### src/rtl/maxpool2x2_stream.sv
// maxpool2x2_stream
//   Streaming 2x2 / stride-2 signed max-pooling over a raster-ordered feature
//   map of IMG_W x IMG_H pixels, ARR_INPUTS lanes of DATA_WIDTH bits each.
//   Emits one pooled pixel per window: (IMG_W/2) x (IMG_H/2) outputs/frame.
//
// Ports
//   clk        rising-edge clock
//   rst_n      asynchronous active-low reset
//   in_valid   in_data holds a valid pixel
//   in_ready   block accepts in_data this cycle (= !out_valid || out_ready)
//   in_data    packed pixel, lane k at [k*DATA_WIDTH +: DATA_WIDTH]
//   out_valid  out_data holds a pooled pixel
//   out_ready  downstream accepts out_data
//   out_data   pooled pixel, same packing as in_data
//   out_last   marks the final pooled pixel of the frame
module maxpool2x2_stream #(
  parameter int unsigned DATA_WIDTH = 16,
  parameter int unsigned ARR_INPUTS = 16,
  parameter int unsigned IMG_W      = 8,
  parameter int unsigned IMG_H      = 8
) (
  input  logic                             clk,
  input  logic                             rst_n,
  input  logic                             in_valid,
  output logic                             in_ready,
  input  logic [DATA_WIDTH*ARR_INPUTS-1:0] in_data,
  output logic                             out_valid,
  input  logic                             out_ready,
  output logic [DATA_WIDTH*ARR_INPUTS-1:0] out_data,
  output logic                             out_last
);

  localparam int unsigned PW       = DATA_WIDTH * ARR_INPUTS;
  localparam int unsigned COL_W    = (IMG_W > 1) ? $clog2(IMG_W) : 1;
  localparam int unsigned ROW_W    = (IMG_H > 1) ? $clog2(IMG_H) : 1;
  localparam int unsigned LB_DEPTH = IMG_W / 2;
  localparam int unsigned LB_AW    = (LB_DEPTH > 1) ? $clog2(LB_DEPTH) : 1;

  typedef enum logic {
    ROW_EVEN = 1'b0,
    ROW_ODD  = 1'b1
  } row_state_e;

  row_state_e       state_q, state_d;
  logic [COL_W-1:0] col_q, col_d;
  logic [ROW_W-1:0] row_q, row_d;
  logic [PW-1:0]    pa_q, pa_d;
  logic             out_valid_q, out_valid_d;
  logic [PW-1:0]    out_data_q, out_data_d;
  logic             out_last_q, out_last_d;

  // Half-row buffer of horizontal pair maxima from the even row.
  logic [PW-1:0]    lb_q [LB_DEPTH];
  logic [LB_AW-1:0] lb_idx;
  logic             lb_we;

  logic [PW-1:0]    h_max;
  logic [PW-1:0]    win_max;
  logic             in_fire;
  logic             col_end;
  logic             row_end;

  function automatic logic [DATA_WIDTH-1:0] smax(input logic [DATA_WIDTH-1:0] a,
                                                 input logic [DATA_WIDTH-1:0] b);
    return ($signed(a) > $signed(b)) ? a : b;
  endfunction

  assign in_ready  = !out_valid_q || out_ready;
  assign in_fire   = in_valid && in_ready;
  assign col_end   = (col_q == COL_W'(IMG_W - 1));
  assign row_end   = (row_q == ROW_W'(IMG_H - 1));
  assign lb_idx    = LB_AW'(col_q >> 1);

  assign out_valid = out_valid_q;
  assign out_data  = out_data_q;
  assign out_last  = out_last_q;

  always_comb begin
    h_max   = '0;
    win_max = '0;
    for (int unsigned k = 0; k < ARR_INPUTS; k++) begin
      h_max[k*DATA_WIDTH +: DATA_WIDTH]   = smax(pa_q[k*DATA_WIDTH +: DATA_WIDTH],
                                                 in_data[k*DATA_WIDTH +: DATA_WIDTH]);
      win_max[k*DATA_WIDTH +: DATA_WIDTH] = smax(lb_q[lb_idx][k*DATA_WIDTH +: DATA_WIDTH],
                                                 h_max[k*DATA_WIDTH +: DATA_WIDTH]);
    end
  end

  always_comb begin
    state_d     = state_q;
    col_d       = col_q;
    row_d       = row_q;
    pa_d        = pa_q;
    lb_we       = 1'b0;
    out_valid_d = out_valid_q;
    out_data_d  = out_data_q;
    out_last_d  = out_last_q;

    if (out_valid_q && out_ready) begin
      out_valid_d = 1'b0;
      out_last_d  = 1'b0;
    end

    if (in_fire) begin
      if (!col_q[0]) begin
        pa_d = in_data;
      end else if (state_q == ROW_EVEN) begin
        lb_we = 1'b1;
      end else begin
        // A completing window reloads the output even on the cycle the
        // previous result is being taken, keeping full throughput.
        out_valid_d = 1'b1;
        out_data_d  = win_max;
        out_last_d  = row_end && col_end;
      end

      if (col_end) begin
        col_d = '0;
        if (row_end) begin
          row_d   = '0;
          state_d = ROW_EVEN;
        end else begin
          row_d   = row_q + 1'b1;
          state_d = (state_q == ROW_EVEN) ? ROW_ODD : ROW_EVEN;
        end
      end else begin
        col_d = col_q + 1'b1;
      end
    end
  end

  always_ff @(posedge clk or negedge rst_n) begin
    if (!rst_n) begin
      state_q     <= ROW_EVEN;
      col_q       <= '0;
      row_q       <= '0;
      pa_q        <= '0;
      out_valid_q <= 1'b0;
      out_data_q  <= '0;
      out_last_q  <= 1'b0;
    end else begin
      state_q     <= state_d;
      col_q       <= col_d;
      row_q       <= row_d;
      pa_q        <= pa_d;
      out_valid_q <= out_valid_d;
      out_data_q  <= out_data_d;
      out_last_q  <= out_last_d;
    end
  end

  // Contents are rewritten every even row before being read, so no reset.
  always_ff @(posedge clk) begin
    if (lb_we) begin
      lb_q[lb_idx] <= h_max;
    end
  end

endmodule
### config.mk
export PLATFORM = asap7
export DESIGN_NAME = maxpool2x2_stream
export DESIGN_NICKNAME = d
export VERILOG_FILES = /design/src/rtl/maxpool2x2_stream.sv
export SDC_FILE = /design/constraint.sdc
export NUM_CORES = 2
export LEC_CHECK = 0
export ABC_AREA = 1
export BUFFER_PORTS_ARGS = -buffer_cell BUFx2_ASAP7_75t_R
export CAP_MARGIN = 20
export CORE_UTILIZATION = 57
export CORNER = BC
export CTS_CLUSTER_SIZE = 12
export DETAILED_ROUTE_END_ITERATION = 7
export PLACE_DENSITY = 0.8
export SLEW_MARGIN = 20
export SYNTH_ARGS = -nofsm -noshare
export SYNTH_HDL_FRONTEND = slang
export SYNTH_SLANG_ARGS = --single-unit
export TNS_END_PERCENT = 1
### constraint.sdc
# times in ps, capacitances in fF
create_clock -name clk -period 360 [get_ports clk]
set_input_delay 36 -clock clk [delete_from_list [all_inputs] [get_ports clk]]
set_output_delay 36 -clock clk [all_outputs]
set_load 2 [all_outputs]
==> results.yml <==
cells_and_area:
  area_delta_synth_final_pct: 20.9
  drive_gt1_share_pct: 28.8
  final_core_util_pct: 69.3
  antenna_cells: 0
  design_area_um2: 1760
  layout.nets: 15119
  multiInputGateArea_um2: 821
  nFillCells: 11015
  seqCellArea_um2: 496
power:
  ir_worst_vdd_mv: 12.0
  p_per_area_nw_per_um2: 36900
  p_leak_nw: 1030
critical_path:
  critical_path.max_fanout: 10
  crit_path_start_kind: "flip-flop"
  worstPathRequired_ps: 433
  endpoint_kind: "flip-flop"
  crit_type: "flip-flop to flip-flop"
  arrival_ps: 455
sta:
  slew_violations: 0
  fin_skew_ps: 14.7
  finalSetupViolCount: 230
  fin_crit_sh_pct: 106
  rsz0062_at_grt: "yes"
  worst_pin_slew_ps: 255
  hold_viol: 0
  setup_ws_ps: -21.3
  fmax_ghz: 2.62
  hold_slack_ps: 17.3
  finalCriticalPeriod_ps: 381
  max_slew_margin_pct: 20.2
floorplan:
  core_um2: 2530
  die_area_um2: 2750
  initial_core_util_pct: 57.4
  rows: 186
  ios: 519
  die_x_um: 52.5
  die_y_um: 52.5
global_route:
  grt.total_usage_pct: 14.8
  grt_pass1_vias: 106072
  grt_pass1_wl_mm: 54.3
  overflow: 0
  grt_max_degree: 71
synthesis:
  ys_seq_area_share_pct: 34.1
  synth-seq-cells: 1545
  postSynthAreaPerCell_um2: 0.120
  synthArstFlopShare_pct: 33.7
  synth_top_flop_cell: "DFFHQNx1"
  syn-cell-area_um2: 1450
  yosysUniqueCellTypes: 35
  yosys_warnings: 1
  postSynthCellCount: 12122
placed_design:
  placed_area_um2: 1590
  dp_hpwl_mm: 24.2
  io_buffers: 518
  gp_congestion: 0.609
clock_tree:
  cts_buffers: 146
  ctsHtreeMaxLevel: 4
  path_clk_slew_ps: 11
  cts_buffer_depth: 3
  clk_latency_ps: 98
  clock_sinks: 1545
  root_buffer: "BUFx16f"
  tritoncts: "done"
detailed_routing:
  viasPerCell: 7.26
  ant_nets: 0
  drc: 0
  drt_iter0_drc: 2525
  routedWlPerCell_um: 2.25
  vias: 112701
  firstDrtPassIters: 5
  wl_mm: 34.9
status:
  violations: "negative setup slack"
  status: "finished with violations"
min_path:
  hold_class: "primary input to asynchronous set/reset pin"
job:
  cap_violations: 0
## synthesized netlist by cell type, types with 213 or more instances
| cell type | count | area, µm² |
|---|---|---|
| NOR2x1 | 1969 | 172 |
| BUFx2 | 615 | 44.8 |
| OAI21x1 | 777 | 90.6 |
| DFFHQNx1 | 1024 | 299 |
| NAND2x1 | 1212 | 106 |
| AOI21x1 | 492 | 57.4 |
| AND2x2 | 293 | 25.6 |
| INVx1 | 2067 | 90.4 |
| DFFASRHQNx1 | 521 | 198 |
| AO21x1 | 1479 | 129 |
| XNOR2x2 | 213 | 34.2 |
| OA211x2 | 227 | 26.5 |
| NAND3x1 | 343 | 55.0 |
## sequential cells by signal, summed over array words and instances, names as in the netlist
name and flops:
state_q 1, pa_q 256, out_data 256, col_q 3
row_q 3, out_valid 1, lb_q 1024, out_last 1
## cells in the final DEF, fill, tap and decap left out, types with 5 or more instances in the layout
cell type and n:
AO221x2 43, DFFHQNx1 1024, INVx2 27, BUFx12f 15
BUFx24 151, AOI21x1 492, AND3x4 5, BUFx6f 230
NAND3x1 341, AOI22x1 25, BUFx2 1713, NOR2x2 11
OAI21x1 777, INVx3 6, NOR3x1 42, INVx1 2035
DFFASRHQNx1 521, TIEHIx1 521, NAND2x2 50, BUFx4f 21
AND2x2 287, MAJx2 108, OA21x2 141, AND3x1 29
XOR2x2 196, NOR2x1 1961, AO21x1 1479, XNOR2x2 213
OA211x2 227, AO221x1 145, AOI221x1 65, BUFx3 835
NAND2x1 1173, OAI22x1 14
## routing by layer
layer / routed length, µm / GRT usage [%]
M7: 15 / 0.0557
M6: 9 / 0
M5: 892 / 2.55
M4: 4050 / 3.08
M3: 18200 / 32.7
M2: 11700 / 33.3
## where the power goes
part	leakage [nW]	switching [mW]	internal [mW]
Combinational	736	22.5	18.8
Sequential	219	2.58	12.3
Clock	73.6	2.75	5.84
## worst max-delay path: stages (launching register included)
cell and delay (ps):
DFFASRHQNx1 50, INVx1 14, NAND2x1 15, OAI21x1 14, OAI21x1 13, NOR2x1 10
OAI21x1 16, INVx1 10, OAI21x1 15, BUFx6f 20, NAND2x1 12, NAND2x1 13
BUFx3 17, XOR2x2 20, NAND2x1 8, NOR2x1 9, NAND2x1 13, AOI21x1 9
OAI21x1 15, BUFx6f 17, BUFx6f 13, BUFx3 13, OAI21x1 7, OAI21x1 10
## stage by stage
stage               TNS (ps)  instances  power [mW]  worst slack, ps
finish                 -2875      15517        64.7            -21.3
global route           -6055      15517        66.7            -33.7
CTS                     -540      15469        63.9            -8.55
detailed placement     -2859      14080        54.4            -19.2
global placement       -2254      14080        53.7            -15.4
floorplan              -2714      12642        46.8            -14.9
## worst paths after layout
check                        startpoint       endpoint  slack, ps  depth (start not counted)
max                           pa_q[162]  out_data[174]        -21                         23
min                               rst_n       pa_q[71]         17                          5
max reg2reg                   pa_q[162]  out_data[174]        -21                         23
min reg2reg                lb_q[2][255]   lb_q[2][255]         38                          1
max in group asynchronous         rst_n      pa_q[124]        165                          7
min in group clk               in_valid      pa_q[110]         19                          5
## final cells by class
cell class | count | area share, %
multi-input cells | 7841 | 46.7
flip-flops and latches | 1545 | 28.3
repair buffers | 2737 | 13.4
inverters | 2067 | 5.18
clock buffers | 236 | 4.07
tie cells | 521 | 1.30
well taps | 560 | 0.930
clock inverters | 10 | 0.169
## kinds of logic (layout without fill, tap and decap cells)
family          after synthesis  count (layout)  share of synthesized area, %
buf+inv                    2735            5050                          9.66
xor+xnor                    411             411                          4.54
fa+ha+maj                   108             108                         0.975
compound gates             3413            3413                          25.1
other cells                   1             521                       0.00301
flops                      1545            1545                          34.1
simple gates               3909            3909                          25.5
## repair_timing
action | in CTS | in global routing
setup endpoints to repair | 239 | 240
gates resized for setup | 63 | 117
gates cloned | 2 | 10
hold buffers | 1108 | 0
hold endpoints to repair | 1433 | 0
setup buffers | 33 | 36
pin swaps | 46 | 53
Note: power is estimated with default switching activity, not from simulation.
